File: src/rtl/piso_serializer8_pkg.sv
// Shared types and constants for the byte-wide parallel-in, serial-out stage.
package piso_serializer8_pkg;

  localparam int DATA_W = 8;

  typedef enum logic {
    IDLE  = 1'b0,
    SHIFT = 1'b1
  } state_t;

  // Bit index of the first bit of a frame.
  function automatic logic [2:0] first_sel(input bit lsb_first);
    return lsb_first ? 3'd0 : 3'd7;
  endfunction

  // Bit index of the next bit of a frame.
  function automatic logic [2:0] step_sel(input logic [2:0] sel, input bit lsb_first);
    return lsb_first ? sel + 3'd1 : sel - 3'd1;
  endfunction

endpackage

File: src/rtl/piso_serializer8_if.sv
// Byte input handshake and serial output bundle of the serializer.
// din_valid/din_ready: a byte moves on a rising edge where both are high; the
// producer keeps din and din_valid stable until that edge.
interface piso_serializer8_if;
  import piso_serializer8_pkg::*;

  logic [DATA_W-1:0] din;
  logic              din_valid;
  logic              din_ready;
  logic              sout;
  logic              sout_valid;
  logic [2:0]        sel;
  logic              done;
  state_t            state;

  modport master (
    output din, din_valid,
    input  din_ready, sout, sout_valid, sel, done, state
  );

  modport slave (
    input  din, din_valid,
    output din_ready, sout, sout_valid, sel, done, state
  );

endinterface

File: src/rtl/piso_serializer8_mux8_1.sv
// 8:1 bit-select mux driven by the serializer's bit index.
module mux8_1 (
  input  logic [7:0] i,
  input  logic [2:0] sel,
  output logic       q
);

  assign q = i[sel];

endmodule

File: src/rtl/piso_serializer8.sv
// Latches one byte per handshake and shifts it out on sout, holding each bit
// for CLKS_PER_BIT cycles.
module piso_serializer8
  import piso_serializer8_pkg::*;
#(
  parameter int CLKS_PER_BIT = 1,
  parameter bit LSB_FIRST    = 1'b1
) (
  input  logic               clk,
  input  logic               rst,
  piso_serializer8_if.slave  bus
);

  if (CLKS_PER_BIT < 1) begin : g_bad_cpb
    $error("piso_serializer8: CLKS_PER_BIT must be >= 1");
  end

  localparam int             TW        = (CLKS_PER_BIT > 1) ? $clog2(CLKS_PER_BIT) : 1;
  localparam logic [TW-1:0]  TICK_LAST = TW'(CLKS_PER_BIT - 1);

  state_t            state;
  logic [DATA_W-1:0] hold;
  logic [2:0]        sel;
  logic [2:0]        bit_cnt;
  logic [TW-1:0]     tick_cnt;
  logic              raw_bit;
  logic              last_tick;

  assign last_tick = (tick_cnt == TICK_LAST);

  always_ff @(posedge clk or posedge rst) begin
    if (rst) begin
      state    <= IDLE;
      hold     <= '0;
      sel      <= '0;
      bit_cnt  <= '0;
      tick_cnt <= '0;
    end else begin
      case (state)
        IDLE: begin
          if (bus.din_valid) begin
            hold     <= bus.din;
            sel      <= first_sel(LSB_FIRST);
            bit_cnt  <= '0;
            tick_cnt <= '0;
            state    <= SHIFT;
          end
        end
        SHIFT: begin
          if (last_tick) begin
            tick_cnt <= '0;
            bit_cnt  <= bit_cnt + 3'd1;
            // sel parks on the final index instead of wrapping past it.
            if (bit_cnt == 3'd7) begin
              state <= IDLE;
            end else begin
              sel <= step_sel(sel, LSB_FIRST);
            end
          end else begin
            tick_cnt <= tick_cnt + TW'(1);
          end
        end
        default: state <= IDLE;
      endcase
    end
  end

  mux8_1 u_mux (
    .i   (hold),
    .sel (sel),
    .q   (raw_bit)
  );

  assign bus.din_ready  = (state == IDLE);
  assign bus.sout_valid = (state == SHIFT);
  assign bus.sout       = raw_bit & (state == SHIFT);
  assign bus.sel        = sel;
  assign bus.done       = (state == SHIFT) && (bit_cnt == 3'd7) && last_tick;
  assign bus.state      = state;

endmodule
File: src/flat_wrapper.sv
// flat-port wrapper written by rule: the top's interface ports become plain ports
module piso_serializer8_flat import piso_serializer8_pkg::*;
#(
  parameter int CLKS_PER_BIT = 1,
  parameter bit LSB_FIRST    = 1'b1
)
  (clk, rst, bus_din, bus_din_valid, bus_din_ready, bus_sout, bus_sout_valid, bus_sel, bus_done, bus_state);
  piso_serializer8_if bus_i ();
  input  logic clk;
  input  logic rst;
  input wire logic [$bits(bus_i.din)-1:0] bus_din;
  input wire logic [$bits(bus_i.din_valid)-1:0] bus_din_valid;
  output wire logic [$bits(bus_i.din_ready)-1:0] bus_din_ready;
  output wire logic [$bits(bus_i.sout)-1:0] bus_sout;
  output wire logic [$bits(bus_i.sout_valid)-1:0] bus_sout_valid;
  output wire logic [$bits(bus_i.sel)-1:0] bus_sel;
  output wire logic [$bits(bus_i.done)-1:0] bus_done;
  output wire logic [$bits(bus_i.state)-1:0] bus_state;
  assign bus_i.din = bus_din;
  assign bus_i.din_valid = bus_din_valid;
  assign bus_din_ready = bus_i.din_ready;
  assign bus_sout = bus_i.sout;
  assign bus_sout_valid = bus_i.sout_valid;
  assign bus_sel = bus_i.sel;
  assign bus_done = bus_i.done;
  assign bus_state = bus_i.state;
  piso_serializer8 #(.CLKS_PER_BIT(CLKS_PER_BIT), .LSB_FIRST(LSB_FIRST)) u_core (.clk(clk), .rst(rst), .bus(bus_i));
endmodule
File: config.mk
export PLATFORM = asap7
export DESIGN_NAME = piso_serializer8_flat
export DESIGN_NICKNAME = d
export VERILOG_FILES = /design/src/rtl/piso_serializer8_pkg.sv /design/src/rtl/piso_serializer8_if.sv /design/src/rtl/piso_serializer8_mux8_1.sv /design/src/rtl/piso_serializer8.sv /design/src/flat_wrapper.sv
export SDC_FILE = /design/constraint.sdc
export NUM_CORES = 1
export LEC_CHECK = 0
export BUFFER_PORTS_ARGS = -buffer_cell BUFx4_ASAP7_75t_R
export CAP_MARGIN = 10
export CORE_MARGIN = 2.5
export CORE_UTILIZATION = 35
export CORNER = BC
export DETAILED_ROUTE_END_ITERATION = 10
export PLACE_DENSITY = 0.59
export SLEW_MARGIN = 25
export SYNTH_ARGS = -nofsm -noshare
export SYNTH_HDL_FRONTEND = slang
export SYNTH_SLANG_ARGS = --single-unit
File: constraint.sdc
# times in ps, capacitances in fF
create_clock -name clk -period 230 [get_ports clk]
set_input_delay 11.5 -clock clk [delete_from_list [all_inputs] [get_ports clk]]
set_output_delay 11.5 -clock clk [all_outputs]
set_load 1 [all_outputs]
File: asap7_excerpts/config.mk
# Some lines of asap7/config.mk
# The design's config.mk overrides what is set with ?=.
export DONT_USE_CELLS          = *x1p*_ASAP7* *xp*_ASAP7*
export DONT_USE_CELLS          += SDF* ICG*
export MIN_ROUTING_LAYER       ?= M2
export MIN_CLK_ROUTING_LAYER   ?= M4
export MAX_ROUTING_LAYER       ?= M7
File: asap7_excerpts/tech.lef
# Some lines of asap7/lef/asap7_tech_1x_201209.lef
LAYER M1
  TYPE ROUTING ;
  DIRECTION VERTICAL ;
  PITCH 0.036 ;
  WIDTH 0.018 ;
END M1
LAYER M2
  TYPE ROUTING ;
  DIRECTION HORIZONTAL ;
  WIDTH 0.018 ;
  PITCH 0.045 0.036 ;
END M2
LAYER M3
  TYPE ROUTING ;
  DIRECTION VERTICAL ;
  PITCH 0.036 ;
  WIDTH 0.018 ;
END M3
LAYER M4
  TYPE ROUTING ;
  DIRECTION HORIZONTAL ;
  PITCH 0.048 ;
  WIDTH 0.024 ;
END M4
LAYER M5
  TYPE ROUTING ;
  DIRECTION VERTICAL ;
  PITCH 0.048 ;
  WIDTH 0.024 ;
END M5
LAYER M6
  TYPE ROUTING ;
  DIRECTION HORIZONTAL ;
  PITCH 0.064 ;
  WIDTH 0.032 ;
END M6
LAYER M7
  TYPE ROUTING ;
  DIRECTION VERTICAL ;
  PITCH 0.064 ;
  WIDTH 0.032 ;
  TYPE ROUTING ;
  DIRECTION VERTICAL ;
END M7
# Some lines of asap7/lef/asap7sc7p5t_28_R_1x_220121a.lef
SITE asap7sc7p5t
  CLASS CORE ;
  SIZE 0.054 BY 0.270 ;
END asap7sc7p5t
File: asap7_excerpts/setRC.tcl
# Some lines of asap7/setRC.tcl
# kohm/um and fF/um, for estimates until the routed wires are extracted.
set_layer_rc -layer M2 -resistance 4.62311E-02 -capacitance 1.84542E-01
set_layer_rc -layer M3 -resistance 3.63251E-02 -capacitance 1.53955E-01
set_layer_rc -layer M4 -resistance 2.03083E-02 -capacitance 1.89434E-01
set_layer_rc -layer M5 -resistance 1.93005E-02 -capacitance 1.71593E-01
set_layer_rc -layer M6 -resistance 1.18619E-02 -capacitance 1.76146E-01
set_layer_rc -layer M7 -resistance 1.25311E-02 -capacitance 1.47030E-01
set_wire_rc -signal -resistance 3.23151E-02 -capacitance 1.73323E-01
set_wire_rc -clock -resistance 5.13971E-02 -capacitance 1.44549E-01
File: asap7_excerpts/cells.lib
/* Parts of the Liberty data used for synthesis and timing (excerpt, values as in the source). It
   holds, for a selection of cell families, the type with the most instances after synthesis of run
   1. Some cells of the worst setup path after layout of run 1 are included. Delay tables are given
   for some arcs of that path, cut to the rows and columns near its slews and loads. Where several
   tables fit an arc's edges, the slowest sets its delay; tables that set no delay on this path are
   left out. Further tables are examples, with their first few index points only. All files have the
   units and conditions of the first. Everything else is left out. */
/* asap7/lib/NLDM/asap7sc7p5t_OA_RVT_FF_nldm_211120.lib.gz */
library (asap7sc7p5t_OA_RVT_FF_nldm_211120) {
  delay_model : table_lookup;
  capacitive_load_unit (1,ff);
  leakage_power_unit : "1pW";
  time_unit : "1ps";
  voltage_unit : "1V";
  input_threshold_pct_fall : 50;
  input_threshold_pct_rise : 50;
  nom_temperature : 0;
  nom_voltage : 0.77;
  output_threshold_pct_fall : 50;
  output_threshold_pct_rise : 50;
  slew_lower_threshold_pct_fall : 10;
  slew_lower_threshold_pct_rise : 10;
  slew_upper_threshold_pct_fall : 90;
  slew_upper_threshold_pct_rise : 90;
  operating_conditions (PVT_0P77V_0C) {
    process : 1;
    temperature : 0;
    voltage : 0.77;
  }
  lu_table_template (delay_template_7x7_x1) {
    variable_1 : input_net_transition;
    variable_2 : total_output_net_capacitance;
  }
  cell (OA211x2_ASAP7_75t_R) {
    area : 0.11664;
    pin (Y) {
      direction : output;
      function : "(A1 * B * C) + (A2 * B * C)";
      timing () {
        related_pin : "B";
        timing_sense : positive_unate;
        timing_type : combinational;
        when : "(A1 * !A2 * C)";
        cell_rise (delay_template_7x7_x1) {
          index_1 ("10, 20, 40");
          index_2 ("1.44, 2.88, 5.76");
          values ( \
            "21.0047, 23.8775, 28.6563", \
            "23.1398, 26.0131, 30.7879", \
            "26.4805, 29.3783, 34.2161" \
          );
        }
      }
    }
    pin (A1) {
      direction : input;
      capacitance : 0.541166;
    }
    pin (A2) {
      direction : input;
      capacitance : 0.570419;
    }
    pin (B) {
      direction : input;
      capacitance : 0.437017;
    }
    pin (C) {
      direction : input;
      capacitance : 0.447261;
    }
  }
  cell (OA21x2_ASAP7_75t_R) {
    area : 0.10206;
    leakage_power () {
      value : 118.393;
    }
    pin (Y) {
      direction : output;
      function : "(A1 * B) + (A2 * B)";
    }
    pin (A1) {
      direction : input;
      capacitance : 0.618357;
    }
    pin (A2) {
      direction : input;
      capacitance : 0.64849;
    }
    pin (B) {
      direction : input;
      capacitance : 0.636321;
    }
  }
}
/* asap7/lib/NLDM/asap7sc7p5t_SIMPLE_RVT_FF_nldm_211120.lib.gz */
library (asap7sc7p5t_SIMPLE_RVT_FF_nldm_250407) {
  lu_table_template (delay_template_7x7) {
    variable_1 : input_net_transition;
    variable_2 : total_output_net_capacitance;
  }
  power_lut_template (power_template_7x7) {
    variable_1 : input_transition_time;
    variable_2 : total_output_net_capacitance;
  }
  cell (AND4x1_ASAP7_75t_R) {
    area : 0.10206;
    pin (Y) {
      direction : output;
      function : "(A * B * C * D)";
      timing () {
        related_pin : "B";
        timing_sense : positive_unate;
        timing_type : combinational;
        cell_rise (delay_template_7x7) {
          index_1 ("5, 10, 20");
          index_2 ("0.72, 1.44, 2.88");
          values ( \
            "20.3351, 23.2283, 28.0631", \
            "21.2481, 24.134, 28.9659", \
            "23.2168, 26.0965, 30.9288" \
          );
        }
      }
    }
    pin (A) {
      direction : input;
      capacitance : 0.65759;
    }
    pin (B) {
      direction : input;
      capacitance : 0.613859;
    }
    pin (C) {
      direction : input;
      capacitance : 0.612111;
    }
    pin (D) {
      direction : input;
      capacitance : 0.630056;
    }
  }
  cell (NAND2x1_ASAP7_75t_R) {
    area : 0.08748;
    cell_leakage_power : 73.0228;
    leakage_power () {
      value : 73.0228;
    }
    pin (Y) {
      direction : output;
      function : "(!A) + (!B)";
      timing () {
        related_pin : "A";
        timing_sense : negative_unate;
        timing_type : combinational;
        cell_rise (delay_template_7x7) {
          index_1 ("40, 80");
          index_2 ("0.72, 1.44");
          values ( \
            "16.4925, 19.5726", \
            "22.6271, 26.6672" \
          );
        }
      }
      internal_power () {
        related_pin : "B";
        rise_power (power_template_7x7) {
          index_1 ("5, 10, 20");
          index_2 ("0.72, 1.44, 2.88");
          values ( \
            "0.258992, 0.283162, 0.305277", \
            "0.236216, 0.257186, 0.281577", \
            "0.228164, 0.240709, 0.257539" \
          );
        }
      }
    }
    pin (A) {
      direction : input;
      capacitance : 1.07898;
    }
    pin (B) {
      direction : input;
      capacitance : 1.08055;
    }
  }
  cell (OR3x1_ASAP7_75t_R) {
    area : 0.08748;
    pin (Y) {
      direction : output;
      function : "(A) + (B) + (C)";
      timing () {
        related_pin : "B";
        timing_sense : positive_unate;
        timing_type : combinational;
        cell_rise (delay_template_7x7) {
          index_1 ("5, 10");
          index_2 ("0.72, 1.44, 2.88");
          values ( \
            "10.465, 12.5457, 16.4576", \
            "11.9354, 14.0183, 17.9308" \
          );
        }
      }
    }
    pin (A) {
      direction : input;
      capacitance : 0.653695;
    }
    pin (B) {
      direction : input;
      capacitance : 0.613187;
    }
    pin (C) {
      direction : input;
      capacitance : 0.646268;
    }
  }
}
/* asap7/lib/NLDM/asap7sc7p5t_SEQ_RVT_FF_nldm_220123.lib */
library (asap7sc7p5t_SEQ_RVT_FF_nldm_220123) {
  lu_table_template (delay_template_7x7) {
    variable_1 : input_net_transition;
    variable_2 : total_output_net_capacitance;
  }
  power_lut_template (passive_power_template_7x1) {
    variable_1 : input_transition_time;
  }
  cell (DFFASRHQNx1_ASAP7_75t_R) {
    area : 0.37908;
    leakage_power () {
      value : 190.671;
    }
    pin (QN) {
      direction : output;
      function : "IQN";
      timing () {
        related_pin : "CLK";
        timing_sense : non_unate;
        timing_type : rising_edge;
        cell_fall (delay_template_7x7) {
          index_1 ("10, 20");
          index_2 ("5.76, 11.52");
          values ( \
            "57.9249, 73.4601", \
            "60.73, 76.2625" \
          );
        }
      }
    }
    pin (CLK) {
      direction : input;
      capacitance : 0.503152;
      internal_power () {
        when : "(!D * !RESETN * !SETN * !QN)";
        rise_power (passive_power_template_7x1) {
          index_1 ("5, 10, 20");
          values ( \
            "0.3345, 0.32966, 0.324972" \
          );
        }
      }
    }
    pin (D) {
      direction : input;
      capacitance : 0.623429;
    }
    pin (RESETN) {
      direction : input;
      capacitance : 0.802909;
    }
    pin (SETN) {
      direction : input;
      capacitance : 1.16446;
    }
    ff (IQN,IQNN) {
      clear : "!SETN";
      clocked_on : "CLK";
      next_state : "!D";
      preset : "!RESETN";
    }
  }
}
Yosys cells after proc, flatten, opt, wreduce, memory -nomap -nowiden. Index checks and enable logic that the tools add are counted.

Reductions and logical operators: 5. Eq/ne operators: 4. Order comparisons: 1. Bitwise gates (word level): 3. Add/sub/neg operators: 3. Mux-type cells: 15.

Operator list (count): 2-to-1 mux 3 bit (4); case mux 3 bit (2 select lines) (2); adder 3 x 1 -> 3 bit, second input constant (2); 2-to-1 mux 1 bit (6); inequality test 2 bit, second input constant (3); < comparator 3 x 4 -> 1 bit, second input constant (1); case mux 1 bit (2 select lines) (2); AND reduction 2 bit (2); binary-select mux 1 bit (select 3 bit) (1); equality test 3 bit, second input constant (1); AND reduction 3 bit (1); logical AND 1 bit (2); inverter 1 bit (2); adder 1 bit, second input constant (1); bitwise AND 1 bit (1).

Output and inout port bits: 8. Logic and storage cells: 36. Input port bits: 11. Bits in registers: 16.

Longest topological paths before layout. Gate-level depths: netlist of run 1.

Depth after elaboration: 4. Mapped depth: 5. Gate-level depth less buffers: 4.

Modules after synthesis. A second synthesis of run 1 with hierarchy kept.

Cell total of the unflattened synthesis: 93. Area total of the unflattened synthesis: 12.568 sq um.

Modules (own cells, without submodules): piso_serializer8 (cells each 75, sequential area each 5.686 sq um, area each 11.022 sq um, times used 1); mux8_1 (cells each 18, sequential area each 0.000 sq um, area each 1.545 sq um, times used 1).

Worst setup path after synthesis of run 1. OpenSTA, ideal clock, no wires.

Kind: register to register. From: reg u_core.bit_cnt[1]. To: reg u_core.sel[2], in the netlist u_core.bus.sel[2]. Stages on the path, launching flop included: 5. Data arrival time: 133.3 ps. Library setup time: 14.5 ps. Path slack: 82.1 ps. Required time: 215.5 ps. Clock period less this slack: 147.9 ps. Buffers on the path: 0. Path through: DFFASRHQNx1 > NOR3x2 > OR4x1 > XNOR2x1 > AND2x4.

Cells in the longest elaborated chain, start to end: 3.

RTL lines: start, declared (RTL line piso_serializer8.sv:24) `logic [2:0] bit_cnt;`; start signal, assigned (RTL line piso_serializer8.sv:52) `bit_cnt <= bit_cnt + 3'd1;`; equality test 3 bit (RTL line piso_serializer8.sv:54) `if (bit_cnt == 3'd7) begin`; inequality test 2 bit (no line); AND reduction 3 bit (no line); end signal, assigned (RTL line piso_serializer8.sv:43) `sel <= first_sel(LSB_FIRST);`; end signal, assigned (RTL line piso_serializer8.sv:57) `sel <= step_sel(sel, LSB_FIRST);`; end, declared (RTL line piso_serializer8.sv:23) `logic [2:0] sel;`.

No other way between the ends. A chain may end at the register's enable or synchronous reset.

Worst setup path after layout of run 1.
From: reg u_core.sel[0], in the netlist u_core.bus.sel[0]. To: out bus_sout.

Cells in the longest elaborated chain, start to end: 3.

RTL lines: binary-select mux 1 bit (select 3 bit) (RTL line piso_serializer8_mux8_1.sv:8) `assign q = i[sel];`; 2-to-1 mux 1 bit (implied by the code) (RTL line piso_serializer8_mux8_1.sv:8); bitwise AND 1 bit (RTL line piso_serializer8.sv:76) `assign bus.sout = raw_bit & (state == SHIFT);`; end, declared (RTL line flat_wrapper.sv:14) `output wire logic [$bits(bus_i.sout)-1:0] bus_sout;`.

No other way between the ends. The select of a mux whose other input is x is not followed.

The excerpt's cells in the synthesized netlist of run 1.
Cells by type: DFFASRHQNx1 (count 15, area of all instances 5.686 sq um); NAND2x1 (count 12, area of all instances 1.050 sq um); OA21x2 (count 9, area of all instances 0.919 sq um); OR3x1 (count 4, area of all instances 0.350 sq um); OA211x2 (count 2, area of all instances 0.233 sq um); AND4x1 (count 1, area of all instances 0.102 sq um); types not in the excerpt (22) (count 39, area of all instances 3.980 sq um); all cells (count 82, area of all instances 12.320 sq um).

Worst setup path after layout of run 1, arc by arc. With extracted wires. A load is pins plus wire; the timer also models wire resistance, so a delay can differ from the table's value at that load.

Kind: register to output. Clock arrival at the launching flip-flop: 31.3 ps.

Arc by arc: DFFASRHQNx1 (arc CLK -> QN, edge in and out rise -> fall, wire delay to the input 0.0 ps, slew at the input 19.3 ps, output load 8.38 fF, cell delay 66.7 ps, output arrival 98.0 ps); NAND2x1 (arc A -> Y, edge in and out fall -> rise, wire delay to the input 1.8 ps, slew at the input 56.5 ps, output load 0.53 fF, cell delay 18.1 ps, output arrival 117.8 ps); OA211x2 (arc B -> Y, edge in and out rise -> rise, wire delay to the input 0.0 ps, slew at the input 18.2 ps, output load 0.66 fF, cell delay 21.2 ps, output arrival 139.1 ps); OR3x1 (arc B -> Y, edge in and out rise -> rise, wire delay to the input 0.0 ps, slew at the input 9.0 ps, output load 0.80 fF, cell delay 11.8 ps, output arrival 150.9 ps); AND4x1 (arc B -> Y, edge in and out rise -> rise, wire delay to the input 0.1 ps, slew at the input 7.5 ps, output load 0.86 fF, cell delay 21.3 ps, output arrival 172.3 ps); BUFx4 (arc A -> Y, edge in and out rise -> rise, wire delay to the input 0.1 ps, slew at the input 11.5 ps, output load 1.25 fF, cell delay 18.4 ps, output arrival 190.8 ps).

Data arrival time: 191.0 ps. Required time: 218.5 ps. Path slack: 27.5 ps.

==> results of run 1 <==
layout make-up:
class                      count  area (µm²)  share of cell area (%)
clock buffer                   4       0.452                    2.74
inverter                       9       0.452                    2.74
multi-input combinational     52        5.51                    33.5
sequential                    15        5.69                    34.5
tap                           42        1.22                    7.43
tie                           15       0.656                    3.98
timing repair buffer          27        2.49                    15.1
synthesized netlist by cell type (all sizes together) (3+ instances only):
| master | n | area, µm² |
|---|---|---|
| BUF | 5 | 0.627 |
| DFFASRHQN | 15 | 5.69 |
| OR3 | 5 | 0.452 |
| INV | 9 | 0.452 |
| OA21 | 9 | 0.919 |
| NAND2 | 13 | 1.20 |
| AO21 | 4 | 0.350 |
| AND2 | 4 | 0.408 |
| XNOR2 | 3 | 0.496 |
state kept, by name (all words and copies together) (netlist names):
name / cells
u_core.bit_cnt: 3
u_core.hold: 8
u_core.bus.sel: 3
u_core.bus.sout_valid: 1
worst max-delay path, delay by kind of cell, from the launching register on:
kind                   cells  cell delay [ps]
buffers and inverters      1               18
flip-flops                 1               67
AND/OR/NAND/NOR            3               51
AO/OA/AOI/OAI              1               21
worst min-delay path by stage:
stage                     startpoint           endpoint  slack, ps
after floorplan           bus_din[3]     u_core.hold[3]         16
after global placement    bus_din[3]     u_core.hold[3]         33
after detailed placement  bus_din[2]     u_core.hold[2]         33
after CTS                        rst     u_core.hold[2]          3
after global routing             rst  u_core.bit_cnt[0]          5
final                            rst  u_core.bit_cnt[0]          2
metal layers:
layer | track usage (%) | routed length (µm)
M2 | 5.35 | 91
M5 | 1.61 | 18
M4 | 1.09 | 12
M3 | 4.43 | 106
M7 | 0 | 0
M6 | 0 | 0
kinds of logic (layout without fill, tap and decap cells):
| logic type | Yosys count | after routing | share of synthesized area (%) |
|---|---|---|---|
| compound gates | 20 | 20 | 16.9 |
| xor+xnor | 3 | 3 | 4.02 |
| buf+inv | 14 | 40 | 8.76 |
| flops | 15 | 15 | 46.2 |
| other cells | 1 | 15 | 0.355 |
| simple gates | 29 | 29 | 23.8 |
repair_timing:
action / 4_1_cts / 5_1_grt
endpoints found under the setup margin: 0 / 0
gates resized for setup: 0 / 0
endpoints found under the hold margin: 9 / 0
hold buffers: 9 / 0
through the flow:
stage / setup slack [ps] / instance area, µm² / utilization, % / total power, µW / hold slack (ps)
2_1_floorplan: 82.1 / 12.9 / - / 535 / 16.4
3_3_place_gp: 65.2 / 15.4 / 46.0 / 588 / 33.3
3_5_place_dp: 64.1 / 15.4 / 46.0 / 591 / 33.4
4_1_cts: 25.7 / 16.5 / 49.4 / 674 / 2.52
5_1_grt: 20.3 / 16.5 / 49.4 / 695 / 4.56
6_report: 27.5 / 16.5 / 49.4 / 667 / 1.99
power by group through the flow:
stage          sequential, µW  combinational, µW  clock (µW)
2_1_floorplan             228                308           0
3_3_place_gp              260                328           0
3_5_place_dp              261                331           0
4_1_cts                   257                335        81.6
5_1_grt                   262                349        84.1
6_report                  257                331        79.4
==> reports/qor.txt, run 1 <==
commonest non-fill, non-tap cell in the layout: BUFx4
core area: 33.4 µm²
YS warnings: 1
CTS sink cnt: 15
Peak Freq: 4.94 GHz
Post-DRT Antenna Nets: 0
worst hold path type: in -> async
highest-count cells in the layout ignoring fill and taps: 18 x BUFx4, 15 x DFFASRHQNx1, 15 x TIEHIx1
Pwr Density: 40500 nW/µm²
switching power: 235 µW
nets: 134
critical path class: reg -> out
Max Cap Viol: 0
CTS tree: built
Peak VDD IR: 15900 µV
area grow syn2layout: 33.7%
Comb pwr share: 49.6%
FP Rows: 21
CTS HTree Levels: 1
Die Height: 10.9 µm
Worst slew margin: 71.7%
Switching Fraction: 35.2%
status: finished clean
largest net degree at the start of global routing: 18
Vias/cell: 4.93
Synth cell types: 28
slowest stage delay, CP: 67 ps
DIE AREA: 120 µm²
worst path arrival time: 191 ps
setup TNS: 0 ps
Post-Syn Area: 12.3 µm²
final std cells w/o fill: 164
Syn Area/Cell: 0.150 µm²
Top FF cell, synth: DFFASRHQNx1
cell count after placement: 151
share of layout cells above drive strength 1: 45.1%
worst setup path end: bus_sout
ant diodes: 0
Post-CTS Setup Inserts: 0
Worst Setup SP: u_core.bus.sel[0]
CP Capture Type: output pin
asr flop ratio synth: 100%
DRC Markers: 0
critical path, cell by cell: NAND2x1, OA211x2, OR3x1, AND4x1, BUFx4
# setup viols final: 0
Slew @ Worst Pin: 90.6 ps
via count: 808
drt pass-1 iters: 4
Layout fillers: 178
detailed placement HPWL: 182 µm
Global Route Usage Sum: 2.53%
startpoint types: flop
die width: 10.9 µm
worst-case clock buffer depth: 2
Synth Register Bits: 15
Pleak: 0.00846 µW
P_int: 432 µW
Worst Path Required: 219 ps
Avg WL per Cell: 1.40 µm
first-pass GRT wire length: 387 µm
placer congestion estimate: 0.461
path depth of the worst reg2reg path: 2
DR iter-0 viols: 16
Clock Latency Late Sink: 31 ps
Layout Skew: 1.15 ps
instance count of the mapped netlist: 82
worst r2r dst: u_core.hold[7]
Clk pin slew, worst setup/hold paths: 19 ps
Clk pwr share: 11.9%
grt total ovfl: 0
reg-to-reg slack, setup: 68 ps
Fin. Hold Viols: 0
number of global-route vias before repair: 785
r2r startpoint: u_core.bus.sout_valid
root buf cell: BUFx2
worst-path maximum fanout: 9
part of the power in registers: 38.5%
Period minus WS final: 202 ps
port bufs: 18
final period utilization: 88.0%
Starting Density: 36.9%
Crit-path slowest cell: DFFASRHQNx1
fin. max-slew vios: 0
CTS Buf Count: 3
io pins: 19
sequential-to-total area share from yosys stat: 46.2%
DRT Wirelength: 229 µm
RSZ-0062 raised after global routing: no
Power figures use the tool's default switching activity.
==> inputs of run 2 (changes only) <==
--- a/config.mk
+++ b/config.mk
@@ -11,8 +11,10 @@
 export CORE_UTILIZATION = 35
 export CORNER = BC
 export DETAILED_ROUTE_END_ITERATION = 10
-export PLACE_DENSITY = 0.59
+export PLACE_DENSITY_LB_ADDON = 0.2
 export SLEW_MARGIN = 25
 export SYNTH_ARGS = -nofsm -noshare
 export SYNTH_HDL_FRONTEND = slang
+export SYNTH_HIERARCHICAL = 1
+export SYNTH_MINIMUM_KEEP_SIZE = 0
 export SYNTH_SLANG_ARGS = --single-unit
==> run 2 against run 1 <==
Effect of this change: non-clock buffer count is 1 lower; clock skew up 0.79 ps; synthesized cell count is 13% higher; global-route usage is 0.063 points lower; via count grew 8.3%; synthesized area up 2.0%; worst setup slack worse by 16 ps; critical path type unchanged.
==> reports/qor.txt, run 2 <==
sequential-to-total area share from yosys stat: 45.2%
adder-cell area share of the yosys netlist: 0%
area leader, netlist: DFFASRHQNx1
Worst Setup SP: u_core/bus.sel[1]
instance count of the mapped netlist: 93
fin. max-slew vios: 0
FP Rows: 21
share of layout cells above drive strength 1: 41.4%
path depth of the worst reg2reg path: 3
Die Height: 11.0 µm
Layout fillers: 191
critical path class: reg -> out
count leader, synth: INVx1
grt total ovfl: 0
Largest Register: u_core/hold
asr flop ratio synth: 100%
worst-path maximum fanout: 11
largest registers: u_core/hold (8), u_core/bit_cnt (3), u_core/bus.sel (3)
Place WS: 37.0 ps
Worst slew margin: 71.8%
detailed placement HPWL: 183 µm
DIE AREA: 121 µm²
final period utilization: 95.2%
Setup WS post-layout: 11.1 ps
Finished Cell Area: 16.7 µm²
top-area cell type share of the netlist area: 45.2%
core area: 33.7 µm²
worst hold path type: in -> reg
port bufs: 18
worst-case clock buffer depth: 2
nets: 145
# setup viols final: 0
DRC Markers: 0
Post-Syn Area: 12.6 µm²
root buf cell: BUFx2
Global Route Usage Sum: 2.47%
Fin. Hold Viols: 0
Area after DPL: 15.8 µm²
die width: 11.0 µm
Period minus WS final: 219 ps
highest-count cells in the layout ignoring fill and taps: 20 x INVx1, 18 x BUFx4, 15 x DFFASRHQNx1, 15 x TIEHIx1, 14 x NAND2x1
Peak Freq: 4.57 GHz
Peak VDD IR: 6480 µV
max reg flops: 8
RSZ-0062 raised after global routing: no
first-pass GRT wire length: 389 µm
worst path arrival time: 207 ps
status: finished clean
number of global-route vias before repair: 859
startpoint types: flop
CTS tree: built
worst setup path end: bus_sout
largest net degree at the start of global routing: 17
Worst Path Required: 219 ps
area grow syn2layout: 32.7%
drt pass-1 iters: 4
reg-to-reg slack, setup: 66 ps
Vias/cell: 5.00
commonest non-fill, non-tap cell in the layout: INVx1
largest family of logic cells by synthesized area: simple AND/OR/NAND/NOR gates
cell count after placement: 163
CTS sink cnt: 15
setup TNS: 0 ps
Synth area leaders: DFFASRHQNx1 45%, NAND2x1 9.7%, INVx1 7.3%
Pwr Density: 36800 nW/µm²
placer congestion estimate: 0.467
Avg WL per Cell: 1.31 µm
Starting Density: 37.3%
io pins: 19
Synth cell types: 23
Syn Area/Cell: 0.135 µm²
Top FF cell, synth: DFFASRHQNx1
Max Cap Viol: 0
final std cells w/o fill: 175
DRT Wirelength: 229 µm
Layout Skew: 1.94 ps
worst r2r dst: u_core/bus.sel[2]
via count: 875
Slew @ Worst Pin: 90.3 ps
Clk pin slew, worst setup/hold paths: 20 ps
Post-DRT Antenna Nets: 0
total power: 614 µW
Clock Latency Late Sink: 32 ps
simple-gate area share of the yosys netlist: 21.8%
post-synthesis compound-gate area fraction: 21.2%
Synth Register Bits: 15
Synth top cells by count: 21 x INVx1, 15 x DFFASRHQNx1, 14 x NAND2x1
DR iter-0 viols: 24
CP Capture Type: output pin
xor/xnor share of the synthesized area: 0%
ant diodes: 0
r2r startpoint: u_core/bus.sout_valid
CTS Buf Count: 3
CTS HTree Levels: 1
Pleak: 0.00816 µW
YS warnings: 34
-- run 2: worst max-delay path, stage by stage (launching register included) --
cell         delay, ps
DFFASRHQNx1         50
INVx2               23
NAND2x1              8
OA211x2             27
OR3x1               25
NAND2x2             10
AND2x2              14
BUFx4               17
-- run 2: final cells by class --
class | count | area (µm²) | area share, %
clock buffers | 4 | 0.292 | 1.75
inverters | 22 | 0.991 | 5.94
multi-input cells | 51 | 5.41 | 32.4
flip-flops and latches | 15 | 5.69 | 34.1
well taps | 42 | 1.22 | 7.34
tie cells | 15 | 0.656 | 3.93
repair buffers | 26 | 2.42 | 14.5
-- run 2: logic make-up (layout without fill, tap and decap cells) --
family / after synthesis / after routing
compound gates: 22 / 22
buf+inv: 26 / 52
flops: 15 / 15
other cells: 1 / 15
simple gates: 29 / 29
-- run 2: per-layer routing --
layer,vias up,GRT usage (%),wire [µm]
M1,358,-,-
M2,468,4.87,90
M3,37,4.97,114
M4,12,1.45,18
M5,0,0.738,5
M6,0,0,0
M7,-,0,0
-- run 2: how the worst min path moves through the flow --
stage	slack, ps	startpoint	to	cells after the start
2_1_floorplan	15	bus_din_valid	u_core/bus.sout_valid	2
3_3_place_gp	33	bus_din[4]	u_core/hold[4]	2
3_5_place_dp	33	bus_din[3]	u_core/hold[3]	2
4_1_cts	0.6	bus_din_valid	u_core/bus.sout_valid	3
5_1_grt	0.4	bus_din_valid	u_core/bus.sout_valid	3
6_report	0.7	bus_din_valid	u_core/bus.sout_valid	3
-- run 2: where the power goes --
| part | internal [µW] | switching [µW] |
|---|---|---|
| clock network | 23.2 | 32.1 |
| registers | 173 | 55.9 |
| logic | 194 | 136 |
-- run 2: per-stage QoR --
| step | hold WS, ps | util (%) |
|---|---|---|
| final | 0.655 | 49.5 |
| after detailed placement | 33.4 | 46.9 |
| after global placement | 33.3 | 46.9 |
| after floorplan | 15.2 | - |
| after global routing | 0.405 | 49.5 |
| after CTS | 0.598 | 49.5 |
-- run 2: what timing repair did --
action / in CTS / in global routing
setup endpoints to repair: 1 / 0
endpoints found under the hold margin: 8 / 0
hold buffers: 8 / 0
setup buffers: 0 / 0
gates resized for setup: 1 / 0
==> inputs of run 3 (changes only) <==
--- a/config.mk
+++ b/config.mk
@@ -12,6 +12,7 @@
 export CORNER = BC
 export DETAILED_ROUTE_END_ITERATION = 10
 export PLACE_DENSITY_LB_ADDON = 0.2
+export REMOVE_ABC_BUFFERS = 1
 export SLEW_MARGIN = 25
 export SYNTH_ARGS = -nofsm -noshare
 export SYNTH_HDL_FRONTEND = slang
==> run 3 against run 2 <==
Effect of this change: non-clock buffer count stayed put; count of clock-buffer cells in the layout stayed put; clock skew is 0.39 ps higher; flip-flop and latch count stayed put; sequential power hardly changed; routed wire length is 0.87% higher; final area stayed put; hold slack better by 1.0 ps; via count is 0.34% lower; first-iteration DRC count is 13% higher; largest cell class unchanged.
==> reports/qor.txt, run 3 (same netlist as run 2, synthesis figures left out) <==
status: finished clean
DR iter-0 viols: 27
M3 routed WL: 107 µm
Top Usage Layer GRT: M2
number of cells on the worst hold path: 3
worst r2r dst: u_core/bus.sel[2]
largest registers: u_core/hold (8), u_core/bit_cnt (3), u_core/bus.sel (3)
FP Rows: 21
worst-case clock buffer depth: 2
path depth of the worst reg2reg path: 3
ant diodes: 0
WL M2: 90 µm
io pins: 19
grt M2 use: 4.72%
via count: 872
core area: 33.7 µm²
r2r startpoint: u_core/bus.sout_valid
# setup viols final: 0
die width: 11.0 µm
CTS Buf Count: 3
CTS tree: built
Slew @ Worst Pin: 90.8 ps
DRC Markers: 0
Clk pin slew, worst setup/hold paths: 19 ps
highest-count cells in the layout ignoring fill and taps: 20 x INVx1, 18 x BUFx4, 15 x DFFASRHQNx1, 15 x TIEHIx1, 14 x NAND2x1
largest net degree at the start of global routing: 17
critical path class: reg -> out
CP Capture Type: output pin
Clock Latency Late Sink: 32 ps
Pwr Density: 36900 nW/µm²
Starting Density: 37.3%
Max Cap Viol: 0
port bufs: 18
Period minus WS final: 218 ps
Post-DRT Antenna Nets: 0
setup TNS: 0 ps
DRT Wirelength: 231 µm
hold_sp: bus_din_valid
share of layout cells above drive strength 1: 41.4%
Worst slew margin: 71.6%
Fin. Hold Viols: 0
fin. max-slew vios: 0
Die Height: 11.0 µm
grt total ovfl: 0
max reg flops: 8
Global Route Usage Sum: 2.42%
worst path arrival time: 207 ps
CTS sink cnt: 15
first-pass GRT wire length: 376 µm
RSZ-0062 raised after global routing: no
Layout Skew: 2.33 ps
drt pass-1 iters: 3
Peak VDD IR: 6920 µV
placer congestion estimate: 0.466
nets: 145
worst-path maximum fanout: 11
number of global-route vias before repair: 836
cell count after placement: 163
M3 Usage GRT: 4.47%
CTS HTree Levels: 1
Worst Path Required: 219 ps
Peak Freq: 4.58 GHz
WL M4: 22 µm
Worst Setup SP: u_core/bus.sel[1]
root buf cell: BUFx2
startpoint types: flop
Vias/cell: 4.98
area grow syn2layout: 32.7%
reg-to-reg slack, setup: 66 ps
Worst Hold Path EP: u_core/bus.sout_valid
final std cells w/o fill: 175
DIE AREA: 121 µm²
detailed placement HPWL: 182 µm
Avg WL per Cell: 1.32 µm
commonest non-fill, non-tap cell in the layout: INVx1
final period utilization: 95.0%
M4 Usage GRT: 1.64%
worst hold path type: in -> reg
Pleak: 0.00816 µW
Largest Register: u_core/hold
run 3: routing by layer:
metal | share of wire (%) | vias up
M3 | 46 | 31
M7 | 0 | -
M2 | 39 | 471
M1 | - | 358
M4 | 9.5 | 12
M6 | 0 | 0
M5 | 5.2 | 0
run 3: metrics by stage:
| stage | utilization [%] | hold slack [ps] | total power (µW) | worst slack [ps] | area, µm² |
|---|---|---|---|---|---|
| after floorplan | - | 15.2 | 486 | 59.8 | 12.7 |
| after global placement | 46.9 | 33.3 | 560 | 40.2 | 15.8 |
| after detailed placement | 46.9 | 33.4 | 563 | 37.0 | 15.8 |
| after CTS | 49.5 | 0.601 | 620 | 10.1 | 16.7 |
| after global routing | 49.5 | 0.867 | 641 | 4.14 | 16.7 |
| final | 49.5 | 1.65 | 615 | 11.5 | 16.7 |
run 3: cell type report:
type / instances / area, µm²
Timing Repair Buffer: 26 / 2.42
Tap cell: 42 / 1.22
Clock buffer: 4 / 0.292
Fill cell: 199 / 17.0
Multi-Input combinational cell: 51 / 5.41
Tie cell: 15 / 0.656
Inverter: 22 / 0.991
Sequential cell: 15 / 5.69
run 3: worst max-delay path by stage:
stage | to | cells past startpoint
finish | bus_sout | 7
global route | bus_sout | 7
CTS | bus_sout | 7
detailed placement | bus_sout | 7
global placement | bus_sout | 7
floorplan | bus_sout | 6
run 3: report_power, final:
group          switching, µW  internal, µW
registers               56.1           173
clock network           31.6          23.2
logic                    137           194
total                    225           390
run 3: critical path, stage by stage, from the launching register on:
cell and delay [ps]:
DFFASRHQNx1 50, INVx2 23, NAND2x1 8, OA211x2 27
OR3x1 25, NAND2x2 10, AND2x2 15, BUFx4 17
run 3: what timing repair did:
action	CTS	global route
resized for setup	1	0
setup endpoints to repair	1	0
endpoints found under the hold margin	8	0
hold buffers	8	0
setup buffers	0	0
